## src/rtl/fetch_unit_pkg.sv

```systemverilog
// rtl/fetch_unit_pkg.sv - shared types and constants for the instruction fetch stage
package fetch_unit_pkg;

   // Fetch sequencer states: request, wait for data, hold instruction, drop late response
   typedef enum logic [1:0] {
      S_REQ  = 2'd0,
      S_WAIT = 2'd1,
      S_HOLD = 2'd2,
      S_DROP = 2'd3
   } fetch_state_t;

   localparam logic [31:0] RESET_VECTOR_DEFAULT = 32'h0000_0000;
   localparam logic [31:0] WORD_ALIGN_MASK      = 32'hFFFF_FFFC;

endpackage

```

## src/rtl/fetch_unit_if.sv

```systemverilog
// rtl/fetch_unit_if.sv - instruction memory request/response bundle
interface fetch_unit_if;

   logic        IMemReq;
   logic [31:0] IMemAddr;
   logic        IMemReady;
   logic        IMemRValid;
   logic [31:0] IMemRData;

   // Fetch side drives the request, memory side drives acceptance and read data
   modport master (
      output IMemReq,
      output IMemAddr,
      input  IMemReady,
      input  IMemRValid,
      input  IMemRData
   );

   modport slave (
      input  IMemReq,
      input  IMemAddr,
      output IMemReady,
      output IMemRValid,
      output IMemRData
   );

endinterface

```

## src/rtl/fetch_pc.sv

```systemverilog
// rtl/fetch_pc.sv - program counter register with redirect mux and link adders
module fetch_pc
   import fetch_unit_pkg::*;
#(
   parameter logic [31:0] RESET_VECTOR = RESET_VECTOR_DEFAULT
) (
   input  logic        clk,
   input  logic        reset,
   input  logic        i_consume,
   input  logic        i_PCSrc,
   input  logic [31:0] i_PCTarget,
   output logic [31:0] o_PC,
   output logic [31:0] o_PCPlus4,
   output logic [31:0] o_PCPlus8
);

   logic [31:0] r_pc;
   logic [31:0] w_pc_plus4;
   logic [31:0] w_pc_plus8;
   logic [31:0] w_next_pc;

   // Sequential advance or word-aligned redirect; both wrap modulo 2^32
   always_comb begin
      w_pc_plus4 = r_pc + 32'd4;
      w_pc_plus8 = r_pc + 32'd8;
      w_next_pc  = i_PCSrc ? (i_PCTarget & WORD_ALIGN_MASK) : w_pc_plus4;
   end

   // PC only moves when the held instruction is consumed downstream
   always_ff @(posedge clk) begin
      if (reset)
         r_pc <= RESET_VECTOR & WORD_ALIGN_MASK;
      else if (i_consume)
         r_pc <= w_next_pc;
   end

   assign o_PC      = r_pc;
   assign o_PCPlus4 = w_pc_plus4;
   assign o_PCPlus8 = w_pc_plus8;

endmodule

```

## src/rtl/fetch_unit.sv

```systemverilog
// rtl/fetch_unit.sv - single-outstanding instruction fetch stage with timeout detection
module fetch_unit
   import fetch_unit_pkg::*;
#(
   parameter logic [31:0] RESET_VECTOR = RESET_VECTOR_DEFAULT,
   parameter int          TIMEOUT      = 16,
   parameter int          CNT_W        = 5
) (
   input  logic         clk,
   input  logic         reset,
   fetch_unit_if.master imem,
   input  logic         i_Stall,
   input  logic         i_PCSrc,
   input  logic [31:0]  i_PCTarget,
   output logic [31:0]  o_Instr,
   output logic         o_InstrValid,
   output logic [31:0]  o_PC,
   output logic [31:0]  o_PCPlus4,
   output logic [31:0]  o_PCPlus8,
   output logic         o_FetchErr
);

   localparam logic [CNT_W-1:0] L_TIMEOUT = CNT_W'(TIMEOUT);
   localparam logic [CNT_W-1:0] L_CNT_MAX = '1;

   fetch_state_t     r_state;
   fetch_state_t     w_next_state;
   logic [CNT_W-1:0] r_cnt;
   logic [CNT_W-1:0] w_cnt_inc;
   logic [31:0]      r_instr;
   logic             r_err;
   logic             w_req;
   logic             w_accept;
   logic             w_consume;
   logic             w_timeout;
   logic [31:0]      w_pc;

   // Handshake qualifiers; the counter saturates so it can never wrap back below TIMEOUT
   always_comb begin
      w_accept  = (r_state == S_REQ) && imem.IMemReady && !reset;
      w_consume = (r_state == S_HOLD) && !i_Stall;
      w_cnt_inc = (r_cnt == L_CNT_MAX) ? r_cnt : r_cnt + CNT_W'(1);
      w_timeout = (r_state == S_WAIT) && !imem.IMemRValid && (w_cnt_inc >= L_TIMEOUT);
   end

   // Next-state and request decode; a response arriving on the last wait cycle still wins
   always_comb begin
      w_next_state = r_state;
      w_req        = 1'b0;
      case (r_state)
         S_REQ: begin
            w_req = !reset;
            if (imem.IMemReady)
               w_next_state = S_WAIT;
         end
         S_WAIT: begin
            if (imem.IMemRValid)
               w_next_state = S_HOLD;
            else if (w_timeout)
               w_next_state = S_DROP;
         end
         S_HOLD: begin
            if (!i_Stall)
               w_next_state = S_REQ;
         end
         S_DROP: begin
            if (imem.IMemRValid)
               w_next_state = S_REQ;
         end
         default: w_next_state = S_REQ;
      endcase
   end

   // State register; reset returns to requesting so any in-flight response is never sampled
   always_ff @(posedge clk) begin
      if (reset)
         r_state <= S_REQ;
      else
         r_state <= w_next_state;
   end

   // Wait-cycle counter, restarted on every accepted request
   always_ff @(posedge clk) begin
      if (reset)
         r_cnt <= '0;
      else if (w_accept)
         r_cnt <= '0;
      else if (r_state == S_WAIT)
         r_cnt <= w_cnt_inc;
   end

   // Instruction register captures read data only for the outstanding request
   always_ff @(posedge clk) begin
      if (reset)
         r_instr <= 32'd0;
      else if ((r_state == S_WAIT) && imem.IMemRValid)
         r_instr <= imem.IMemRData;
   end

   // Sticky timeout flag, cleared only by reset
   always_ff @(posedge clk) begin
      if (reset)
         r_err <= 1'b0;
      else if (w_timeout)
         r_err <= 1'b1;
   end

   fetch_pc #(
      .RESET_VECTOR (RESET_VECTOR)
   ) u_fetch_pc (
      .clk        (clk),
      .reset      (reset),
      .i_consume  (w_consume),
      .i_PCSrc    (i_PCSrc),
      .i_PCTarget (i_PCTarget),
      .o_PC       (w_pc),
      .o_PCPlus4  (o_PCPlus4),
      .o_PCPlus8  (o_PCPlus8)
   );

   assign imem.IMemReq  = w_req;
   assign imem.IMemAddr = w_pc;
   assign o_Instr       = r_instr;
   assign o_InstrValid  = (r_state == S_HOLD);
   assign o_PC          = w_pc;
   assign o_FetchErr    = r_err;

endmodule
```

## src/flat_wrapper.sv

```systemverilog
// flat-port wrapper written by rule: the top's interface ports become plain ports
module fetch_unit_flat import fetch_unit_pkg::*;
#(
   parameter logic [31:0] RESET_VECTOR = RESET_VECTOR_DEFAULT,
   parameter int          TIMEOUT      = 16,
   parameter int          CNT_W        = 5
)
  (clk, reset, i_Stall, i_PCSrc, i_PCTarget, o_Instr, o_InstrValid, o_PC, o_PCPlus4, o_PCPlus8, o_FetchErr, imem_IMemReq, imem_IMemAddr, imem_IMemReady, imem_IMemRValid, imem_IMemRData);
  fetch_unit_if imem_i ();
  input  logic clk;
  input  logic reset;
  input  logic i_Stall;
  input  logic i_PCSrc;
  input  logic [31:0] i_PCTarget;
  output logic [31:0] o_Instr;
  output logic o_InstrValid;
  output logic [31:0] o_PC;
  output logic [31:0] o_PCPlus4;
  output logic [31:0] o_PCPlus8;
  output logic o_FetchErr;
  output wire logic [$bits(imem_i.IMemReq)-1:0] imem_IMemReq;
  output wire logic [$bits(imem_i.IMemAddr)-1:0] imem_IMemAddr;
  input wire logic [$bits(imem_i.IMemReady)-1:0] imem_IMemReady;
  input wire logic [$bits(imem_i.IMemRValid)-1:0] imem_IMemRValid;
  input wire logic [$bits(imem_i.IMemRData)-1:0] imem_IMemRData;
  assign imem_IMemReq = imem_i.IMemReq;
  assign imem_IMemAddr = imem_i.IMemAddr;
  assign imem_i.IMemReady = imem_IMemReady;
  assign imem_i.IMemRValid = imem_IMemRValid;
  assign imem_i.IMemRData = imem_IMemRData;
  fetch_unit #(.RESET_VECTOR(RESET_VECTOR), .TIMEOUT(TIMEOUT), .CNT_W(CNT_W)) u_core (.clk(clk), .reset(reset), .imem(imem_i), .i_Stall(i_Stall), .i_PCSrc(i_PCSrc), .i_PCTarget(i_PCTarget), .o_Instr(o_Instr), .o_InstrValid(o_InstrValid), .o_PC(o_PC), .o_PCPlus4(o_PCPlus4), .o_PCPlus8(o_PCPlus8), .o_FetchErr(o_FetchErr));
endmodule
```

## config.mk

```make
export PLATFORM = ihp-sg13g2
export DESIGN_NAME = fetch_unit_flat
export DESIGN_NICKNAME = d
export VERILOG_FILES = /design/src/rtl/fetch_unit_pkg.sv /design/src/rtl/fetch_unit_if.sv /design/src/rtl/fetch_pc.sv /design/src/rtl/fetch_unit.sv /design/src/flat_wrapper.sv
export SDC_FILE = /design/constraint.sdc
export NUM_CORES = 1
export LEC_CHECK = 0
export BUFFER_PORTS_ARGS = -buffer_cell sg13g2_buf_4
export CAP_MARGIN = 20
export CORE_AREA = 35 35 175 178
export CTS_BUF_LIST = sg13g2_buf_8
export DETAILED_ROUTE_END_ITERATION = 7
export DIE_AREA = 0 0 210 213
export GPL_TIMING_DRIVEN = 0
export PLACE_DENSITY_LB_ADDON = 0.05
export SLEW_MARGIN = 10
export SYNTH_ARGS = -nofsm -noshare
export SYNTH_HDL_FRONTEND = slang
export SYNTH_SLANG_ARGS = --single-unit
export TNS_END_PERCENT = 10
```

## constraint.sdc

```tcl
create_clock -name clk -period 1.2 [get_ports clk]
set_input_delay 0.06 -clock clk [delete_from_list [all_inputs] [get_ports clk]]
set_output_delay 0.06 -clock clk [all_outputs]
set_load 0.005 [all_outputs]
```

## ihp-sg13g2_excerpts/config.mk

```make
# Some lines of ihp-sg13g2/config.mk
# The design's config.mk overrides what is set with ?=.
export DONT_USE_CELLS += \
sg13g2_lgcp_1 \
sg13g2_sighold \
sg13g2_slgcp_1 \
sg13g2_dfrbp_2
export IO_PLACER_V ?= Metal2
export IO_PLACER_H ?= Metal3
export CORE_MARGIN ?= 17.5
export PLACE_DENSITY ?= 0.65
export MIN_ROUTING_LAYER    ?= Metal2
export MAX_ROUTING_LAYER    ?= Metal5
```

## ihp-sg13g2_excerpts/tech.lef

```lef
# Some lines of ihp-sg13g2/lef/sg13g2_tech.lef
LAYER Metal2
  TYPE ROUTING ;
  DIRECTION VERTICAL ;
  PITCH 0.48 ;
  WIDTH 0.20 ;
END Metal2
LAYER Metal3
  TYPE ROUTING ;
  DIRECTION HORIZONTAL ;
  PITCH 0.42 ;
  WIDTH 0.20 ;
END Metal3
LAYER Metal4
  TYPE ROUTING ;
  DIRECTION VERTICAL ;
  PITCH 0.48 ;
  WIDTH 0.20 ;
END Metal4
LAYER Metal5
  TYPE ROUTING ;
  DIRECTION HORIZONTAL ;
  PITCH 0.42 ;
  WIDTH 0.20 ;
END Metal5
# Some lines of ihp-sg13g2/lef/sg13g2_stdcell.lef
SITE CoreSite
  CLASS CORE ;
  SIZE 0.48 BY 3.78 ;
END CoreSite
```

## ihp-sg13g2_excerpts/setRC.tcl

```tcl
# Some lines of ihp-sg13g2/setRC.tcl
# kohm/um and pF/um, for estimates until the routed wires are extracted.
set_layer_rc -layer Metal2 -resistance 2.53519E-03 -capacitance 1.69121E-04
set_layer_rc -layer Metal3 -resistance 1.54329E-03 -capacitance 1.82832E-04
set_layer_rc -layer Metal4 -resistance 6.31424E-04 -capacitance 1.66454E-04
set_layer_rc -layer Metal5 -resistance 6.84051E-04 -capacitance 8.57431E-05
set_wire_rc -signal -resistance 2.07259E-03 -capacitance 1.73072E-04
set_wire_rc -clock -resistance 2.48603E-03 -capacitance 1.44812E-04
```

## ihp-sg13g2_excerpts/cells.lib

```liberty
/* Excerpt of the cell library that the flow read, with its values unchanged. Cells: for some kinds
   of gate, the type with the most total area after synthesis. Some cells of the worst setup path
   after synthesis are included. Delay tables are given for some arcs of that path, cut to the rows
   and columns near its slews and loads. Other cells, attributes and tables are omitted. */
/* ihp-sg13g2/lib/sg13g2_stdcell_typ_1p20V_25C.lib */
library (sg13g2_stdcell_typ_1p20V_25C) {
  delay_model : table_lookup;
  capacitive_load_unit (1,pf);
  leakage_power_unit : "1pW";
  time_unit : "1ns";
  voltage_unit : "1V";
  nom_temperature : 25;
  nom_voltage : 1.2;
  operating_conditions (sg13g2_stdcell_typ_1p20V_25C) {
    process : 1;
    temperature : 25;
    voltage : 1.2;
  }
  lu_table_template (TIMING_DELAY_7x7ds1) {
    variable_1 : input_net_transition;
    variable_2 : total_output_net_capacitance;
  }
  cell (sg13g2_buf_16) {
    area : 45.36;
    pin (X) {
      direction : "output";
      function : "A";
      timing () {
        related_pin : "A";
        timing_sense : positive_unate;
        timing_type : combinational;
        cell_rise (TIMING_DELAY_7x7ds1) {
          index_1 ("0.0186, 0.0966, 0.174");
          index_2 ("0.001, 0.3744");
          values ( \
            "0.0559696, 0.129942", \
            "0.09361, 0.168776", \
            "0.118026, 0.195208" \
          );
        }
      }
    }
    pin (A) {
      direction : "input";
      capacitance : 0.0170499;
      rise_capacitance : 0.0173358;
      fall_capacitance : 0.016764;
    }
  }
  cell (sg13g2_dfrbpq_1) {
    area : 48.9888;
    cell_leakage_power : 510.516;
    pin (Q) {
      direction : "output";
      function : "IQ";
      timing () {
        related_pin : "CLK";
        timing_sense : non_unate;
        timing_type : rising_edge;
        cell_rise (TIMING_DELAY_7x7ds1) {
          index_1 ("0.0186, 0.0966");
          index_2 ("0.001, 0.0234, 0.039, 0.0648");
          values ( \
            "0.156312, 0.221556, 0.264872, 0.336742", \
            "0.193883, 0.259702, 0.303134, 0.374646" \
          );
        }
      }
    }
    pin (CLK) {
      direction : "input";
      capacitance : 0.00276968;
      rise_capacitance : 0.00296935;
      fall_capacitance : 0.00253673;
    }
    pin (D) {
      direction : "input";
      capacitance : 0.00141962;
      rise_capacitance : 0.00140953;
      fall_capacitance : 0.00142972;
    }
    pin (RESET_B) {
      direction : "input";
      capacitance : 0.00508666;
      rise_capacitance : 0.00509659;
      fall_capacitance : 0.00507838;
    }
    ff (IQ,IQN) {
      clear : "RESET_B'";
      clocked_on : "CLK";
      next_state : "D";
    }
  }
  cell (sg13g2_nand2_1) {
    area : 7.2576;
    cell_leakage_power : 81.2456;
    pin (Y) {
      direction : "output";
      function : "!(A*B)";
    }
    pin (A) {
      direction : "input";
      capacitance : 0.00288593;
      rise_capacitance : 0.00292764;
      fall_capacitance : 0.00284422;
    }
    pin (B) {
      direction : "input";
      capacitance : 0.00297812;
      rise_capacitance : 0.00309603;
      fall_capacitance : 0.0028602;
    }
  }
  cell (sg13g2_nand3_1) {
    area : 9.072;
    pin (Y) {
      direction : "output";
      function : "!(A*B*C)";
      timing () {
        related_pin : "C";
        timing_sense : negative_unate;
        timing_type : combinational;
        cell_rise (TIMING_DELAY_7x7ds1) {
          index_1 ("0.0186, 0.0966");
          index_2 ("0.001, 0.0234");
          values ( \
            "0.0313866, 0.0958941", \
            "0.0617536, 0.139592" \
          );
        }
      }
    }
    pin (A) {
      direction : "input";
      capacitance : 0.00287977;
      rise_capacitance : 0.00291574;
      fall_capacitance : 0.0028438;
    }
    pin (B) {
      direction : "input";
      capacitance : 0.00300949;
      rise_capacitance : 0.00311491;
      fall_capacitance : 0.00290407;
    }
    pin (C) {
      direction : "input";
      capacitance : 0.00297917;
      rise_capacitance : 0.00310025;
      fall_capacitance : 0.00285809;
    }
  }
  cell (sg13g2_or4_1) {
    area : 14.5152;
    pin (X) {
      direction : "output";
      function : "(A+B+C+D)";
      timing () {
        related_pin : "B";
        timing_sense : positive_unate;
        timing_type : combinational;
        cell_fall (TIMING_DELAY_7x7ds1) {
          index_1 ("0.0186, 0.0966");
          index_2 ("0.001, 0.0234");
          values ( \
            "0.181325, 0.268258", \
            "0.207851, 0.294941" \
          );
        }
      }
    }
    pin (A) {
      direction : "input";
      capacitance : 0.00258785;
      rise_capacitance : 0.00260102;
      fall_capacitance : 0.00257468;
    }
    pin (B) {
      direction : "input";
      capacitance : 0.00249715;
      rise_capacitance : 0.00253225;
      fall_capacitance : 0.00246206;
    }
    pin (C) {
      direction : "input";
      capacitance : 0.00246439;
      rise_capacitance : 0.00251537;
      fall_capacitance : 0.00241342;
    }
    pin (D) {
      direction : "input";
      capacitance : 0.00238229;
      rise_capacitance : 0.00248657;
      fall_capacitance : 0.00227801;
    }
  }
  cell (sg13g2_xnor2_1) {
    area : 14.5152;
    cell_leakage_power : 194.767;
    pin (Y) {
      direction : "output";
      function : "!(A^B)";
    }
    pin (A) {
      direction : "input";
      capacitance : 0.00562179;
      rise_capacitance : 0.00565498;
      fall_capacitance : 0.0055886;
    }
    pin (B) {
      direction : "input";
      capacitance : 0.00508831;
      rise_capacitance : 0.00510961;
      fall_capacitance : 0.00506701;
    }
  }
}
```

Word-level counts from Yosys, hierarchy flattened
Index checks and enable logic that the tools add are counted.

operators by class
  equality and inequality tests = 8
  divide/modulo/power cells = 0
  bitwise logic cells = 0
  muxes and demuxes = 9
  add/subtract/negate cells = 3
  reductions and logical operators = 12
  magnitude comparators = 1
  $mul = 0
  shifts and indexed selects = 0

operators with widths
  kind                   number
  $add 32x3->32 const B  1
  $add 32x4->32 const B  1
  $mux 32                1
  $mux 2                 5
  $pmux 2 s4             1
  $logic_and 1x1->1      6
  $ne 2x2->1 const B     3
  $add 5x1->5 const B    1
  $eq 5x5->1 const B     1
  $ge 5x5->1 const B     1
  $mux 5                 1
  $eq 2x2->1 const B     2
  $reduce_and 4->1       1
  $logic_not 1->1        3
  $ne 3x2->1 const B     1
  $eq 2x1->1 const B     1
  $logic_not 2->1        1
  $reduce_or 2->1        1
  $mux 1                 1

storage, ports and cells
  input port bits = 70
  register bits after elaboration = 72
  output and inout port bits = 163
  bits in writable memories = 0
  bits in latches = 0
  memories = 0
  bits in read-only memories = 0
  word-level logic and storage cells = 38

Longest topological paths before layout
  word-level depth = 7
  depth in mapped cells = 9
  mapped depth without buffers = 6

Cells and area by module
From an unflattened synthesis, not the netlist that was laid out.

unflattened totals
  cells, all modules = 639
  area total of the unflattened synthesis = 9,339.8 um2

modules (own cells, without submodules)
  module      area each (um2)  cells each  times used  seq. area each (um2)
  fetch_pc    5,533.2          419         1           1,469.7
  fetch_unit  3,806.6          220         1           1,959.6

Worst setup path after synthesis
Ideal clock, no wire load.

  kind = reg-to-reg
  start point = reg u_core.u_fetch_pc.r_pc[9], in the netlist u_core.u_fetch_pc.o_PC[9]
  end point = reg u_core.u_fetch_pc.r_pc[25], in the netlist u_core.u_fetch_pc.o_PC[25]
  data required time = 1.080 ns
  clock period less this slack = 1.325 ns
  path buffers = 3
  path slack = -0.125 ns
  cell stages (with the launch flop) = 9
  arrival time = 1.206 ns
  library setup time = 0.120 ns
  path through = dfrbpq_1 buf_16 nand4_1 buf_4 or3_2 buf_2 or4_1 or3_1 nand3_1

between the ends
  longest elaborated chain between the ends = 2

RTL lines
  what                    line            source
  start, declared         fetch_pc.sv:17  logic [31:0] r_pc;
  start signal, assigned  fetch_pc.sv:32  r_pc <= RESET_VECTOR & WORD_ALIGN_MASK;
  start signal, assigned  fetch_pc.sv:34  r_pc <= w_next_pc;
  $add 32x3->32           fetch_pc.sv:24  w_pc_plus4 = r_pc + 32'd4;
  $mux 32                 fetch_pc.sv:26  w_next_pc = i_PCSrc ? (i_PCTarget & WORD_ALIGN_MASK) : w_pc_plus4;

No other way between the ends.
A chain may end at the register's enable or synchronous reset.

Final worst setup path
  start point = reg u_core.u_fetch_pc.r_pc[6], in the netlist u_core.u_fetch_pc.o_PC[6]
  end point = out o_PCPlus8[27]

between the ends
  longest elaborated chain between the ends = 1

RTL lines
  what           line                source
  $add 32x4->32  fetch_pc.sv:25      w_pc_plus8 = r_pc + 32'd8;
  end, declared  flat_wrapper.sv:19  output logic [31:0] o_PCPlus8;

No other way between the ends.

The excerpt's cells in the synthesized netlist
cells by type
  library cell                   number  area (um2)
  dfrbpq_1                       70      3,429.2
  nand2_1                        100     725.8
  xnor2_1                        37      537.1
  nand3_1                        32      290.3
  buf_16                         2       90.7
  or4_1                          4       58.1
  types not in the excerpt (33)  392     3,922.1
  all cells                      637     9,053.3

Cell delays on the worst setup path before layout
Ideal clock, no wire load.

launch
  kind = reg-to-reg
  launch clock arrival = 0.0000 ns

arcs
  library cell  pins    transitions  slew at the input (ns)  fanout  load (pF)  arc delay (ns)
  dfrbpq_1      CLK->Q  rise->rise   0.0000                  3       0.0246     0.2159
  buf_16        A->X    rise->rise   0.1080                  7       0.0267     0.1024
  nand4_1       B->Y    rise->fall   0.0249                  1       0.0036     0.0936
  buf_4         A->X    fall->fall   0.0822                  8       0.0335     0.1158
  or3_2         C->X    fall->fall   0.0418                  1       0.0026     0.1591
  buf_2         A->X    fall->fall   0.0402                  6       0.0225     0.1002
  or4_1         B->X    fall->fall   0.0474                  3       0.0105     0.2278
  or3_1         B->X    fall->fall   0.0674                  1       0.0029     0.1519
  nand3_1       C->Y    fall->rise   0.0346                  1       0.0014     0.0389

at the end point
  arrival time = 1.2056 ns
  data required time = 1.0803 ns
  path slack = -0.1253 ns

==> impl_metrics.env <==
export IMPL_outcome="finished with violations"
export IMPL_violations="max-fanout violations, negative setup slack"
export IMPL_seq_area_frac_synth_pct=37.88
export IMPL_cts_sink_count=70
export IMPL_fmax_mhz=634.1
export IMPL_place_hpwl_mm=26.38
export IMPL_drc=0
export IMPL_grt_pass1_wl_mm=46.08
export IMPL_dr_wl_metal3_mm=14.66
export IMPL_peakVddDrop_mv=10.85
export IMPL_syn_area_mm2=0.009054
export IMPL_internal_power_mw=4.695
export IMPL_cp_required_ns=1.14
export IMPL_grt_start_max_net_pins=17
export IMPL_drv_fanout=1
export IMPL_switching_share_pct=18.36
export IMPL_syn_inst=637
export IMPL_tap_cells=0
export IMPL_final_cells=1089
export IMPL_slowest_delay_ns=0.22
export IMPL_grt_ovfl_total=0
export IMPL_combPwrFrac_pct=12.0
export IMPL_cts_tree="built"
export IMPL_period_minus_slack_ns=1.577
export IMPL_final_common_cell="buf_4"
export IMPL_path_buf_inv=4
export IMPL_maxCapViolCount=0
export IMPL_critPathKind="register to primary output"
export IMPL_syn2layout_area_growth_pct=66.25
export IMPL_crit_family="simple AND/OR/NAND/NOR gates"
export IMPL_setup_viol=68
export IMPL_fin_nets=1147
export IMPL_slew_headroom_pct=84.40
export IMPL_coreArea_mm2=0.01954
export IMPL_antenna_left=0
export IMPL_grt_pass1_vias=5727
export IMPL_setup_ws_ns=-0.3771
export IMPL_worst_path_max_fanout=8
export IMPL_gp_congestion=0.6022
export IMPL_hold_class="input port to register"
export IMPL_dieWidth_um=210
export IMPL_clock_power_share_pct=31.2
export IMPL_dr_wl_metal4_mm=1.613
export IMPL_port_buffers=219
export IMPL_wl_metal2_mm=16.95
export IMPL_hold_ws_ns=0.01659
export IMPL_worst_clock_skew_ns=0.01081
export IMPL_crit_path_end_kind="primary output"
export IMPL_viasPerCell=5.424
export IMPL_r2r_slack_ns=-0.30
export IMPL_mostFrequentLayoutCells="buf_4, buf_1, nand2_1"
export IMPL_p_leak_nw=430.3
export IMPL_tightest_slew_ns=0.3912
export IMPL_num_vias=5907
export IMPL_critPathSlowestCell="dfrbpq_2"
export IMPL_arrival_ns=1.52
export IMPL_die_y_um=213
export IMPL_post_route_period_util_pct=131.4
export IMPL_clk_latency_ns=0.23
export IMPL_htree_levels=4
export IMPL_rsz0062_at_grt="yes"
export IMPL_cts_root_buffer="buf_8"
export IMPL_seqPwrFrac_pct=56.8
export IMPL_dieArea_mm2=0.04473
export IMPL_power_mw=5.752
export IMPL_io_pins=233
export IMPL_p_switching_mw=1.056
export IMPL_num_antenna_cells=0
export IMPL_drt_iter0_drc=388
export IMPL_start_util_pct=46.35
export IMPL_ys_warn_count=1
export IMPL_synth_area_per_cell_um2=14.21
export IMPL_antenna_found_initial=0
export IMPL_synthDistinctLibCells=39
export IMPL_grt_usage_pct=9.401
export IMPL_finalHoldViolations=0
export IMPL_ys_seq_elements=70
export IMPL_numCtsBuffers=17
export IMPL_num_fill_cells=848
export IMPL_fin_tns_setup_ns=-14.75
export IMPL_crit_chain="nand4_1 -> buf_2 -> nor3_2 -> buf_2 -> buf_1 -> nand4_1 -> xnor2_1 -> buf_4"
export IMPL_drive_gt1_share_pct=34.25
export IMPL_cts_buffer_depth=2
export IMPL_wl_per_cell_um=30.52
export IMPL_rows=37
export IMPL_worst_setup_path_start_kind="register"
export IMPL_place_inst=968
export IMPL_p_per_area_mw_per_mm2=382.1
export IMPL_firstDrtPassIters=4
export IMPL_clk_pin_slew_ns=0.03
export IMPL_drv_slew=0
export IMPL_routed_wl_mm=33.24
==> power by group through the flow <==
stage,logic (mW),clock network (mW),registers [mW]
floorplan,0.225,0,3.29
global placement,0.531,0,3.29
detailed placement,0.563,0,3.29
CTS,0.642,1.82,3.27
global route,0.746,1.91,3.27
finish,0.691,1.79,3.27
==> cell type report <==
type | count | area [µm²] | share of cell area (%)
tie | 78 | 566.1 | 3.761
inverter | 15 | 88.91 | 0.5906
multi-input combinational | 443 | 4569 | 30.35
clock buffer | 17 | 401.0 | 2.664
timing repair buffer | 356 | 4746 | 31.53
clock inverter | 14 | 76.20 | 0.5063
buffer | 96 | 1134 | 7.534
sequential | 70 | 3471 | 23.06
==> cells in the mapped netlist (all sizes together) <==
| cell | n | area, µm² |
|---|---|---|
| a21o | 8 | 101.6 |
| a21oi | 59 | 540.7 |
| a221oi | 7 | 101.6 |
| a22oi | 16 | 173.6 |
| and2 | 9 | 81.65 |
| and3 | 7 | 88.91 |
| and4 | 4 | 59.88 |
| buf | 107 | 1103 |
| dfrbpq | 70 | 3429 |
| inv | 15 | 88.91 |
| mux2 | 4 | 72.58 |
| nand2 | 100 | 725.8 |
| nand2b | 6 | 54.43 |
| nand3 | 32 | 290.3 |
| nand3b | 7 | 88.91 |
| nand4 | 11 | 119.8 |
| nor2 | 43 | 312.1 |
| nor2b | 3 | 27.22 |
| nor3 | 18 | 192.3 |
| nor4 | 11 | 141.5 |
| o21ai | 25 | 226.8 |
| or2 | 6 | 54.43 |
| or3 | 6 | 78.02 |
| or4 | 4 | 58.06 |
| tiehi | 1 | 7.258 |
| tielo | 1 | 7.258 |
| xnor2 | 37 | 537.1 |
| xor2 | 20 | 290.3 |
==> what timing repair did <==
action | 4_1_cts | 5_1_grt
hold buffers | 24 | 5
gates resized for setup | 113 | 30
pin swaps | 43 | 20
endpoints found under the hold margin | 24 | 5
setup buffers | 46 | 28
setup endpoints to repair | 110 | 109
==> final timing paths <==
kind                                      startpoint                                 endpoint  cells after the start
min                               imem_IMemRData[26]          u_core.o_Instr[26]$_SDFFE_PP0P_                      3
min reg2reg           u_core.o_FetchErr$_SDFFE_PP0P_           u_core.o_FetchErr$_SDFFE_PP0P_                      2
max reg2reg  u_core.u_fetch_pc.o_PC[20]$_SDFFE_PP0P_  u_core.u_fetch_pc.o_PC[29]$_SDFFE_PP0P_                      9
max           u_core.u_fetch_pc.o_PC[6]$_SDFFE_PP0P_                            o_PCPlus8[27]                      8
==> kinds of logic after synthesis <==
kind of cell / Yosys count / synth area share [%]
AO/OA/AOI/OAI: 115 / 12.64
multiplexers: 4 / 0.8017
flip-flops: 70 / 37.88
buffers and inverters: 122 / 13.17
AND/OR/NAND/NOR: 267 / 26.21
XOR/XNOR: 57 / 9.139
other: 2 / 0.1603
==> routing by layer <==
layer | GRT usage [%] | share of wire [%] | vias to the layer above
Metal2 | 22.61 | 51 | 2706
Metal5 | 0 | 0.024 | -
Metal4 | 0.7196 | 4.9 | 2
Metal3 | 15.16 | 44 | 219
Metal1 | - | - | 2980
==> per-stage QoR <==
| stage | utilization (%) | setup WS, ns | instance area (µm²) |
|---|---|---|---|
| 2_1_floorplan | - | -0.04323 | 9689 |
| 3_3_place_gp | 65.87 | -0.2978 | 12870 |
| 3_5_place_dp | 67.21 | -0.4543 | 13130 |
| 4_1_cts | 75.02 | -0.3878 | 14650 |
| 5_1_grt | 77.05 | -0.4836 | 15050 |
| 6_report | 77.05 | -0.3771 | 15050 |
==> sequential cells by signal, indices dropped and copies added, names as in the netlist <==
name                    cells
u_core.o_FetchErr           1
u_core.o_Instr             32
u_core.r_cnt                5
u_core.r_state              2
u_core.u_fetch_pc.o_PC     30
==> worst register-to-register path: cells and delay by family, from the launching register on <==
kind	cells	stage delay, ns
multiplexers	1	0.18
flip-flops	1	0.21
AO/OA/AOI/OAI	1	0.11
AND/OR/NAND/NOR	3	0.51
buffers and inverters	4	0.35
Note: power is estimated with default switching activity, not from simulation.
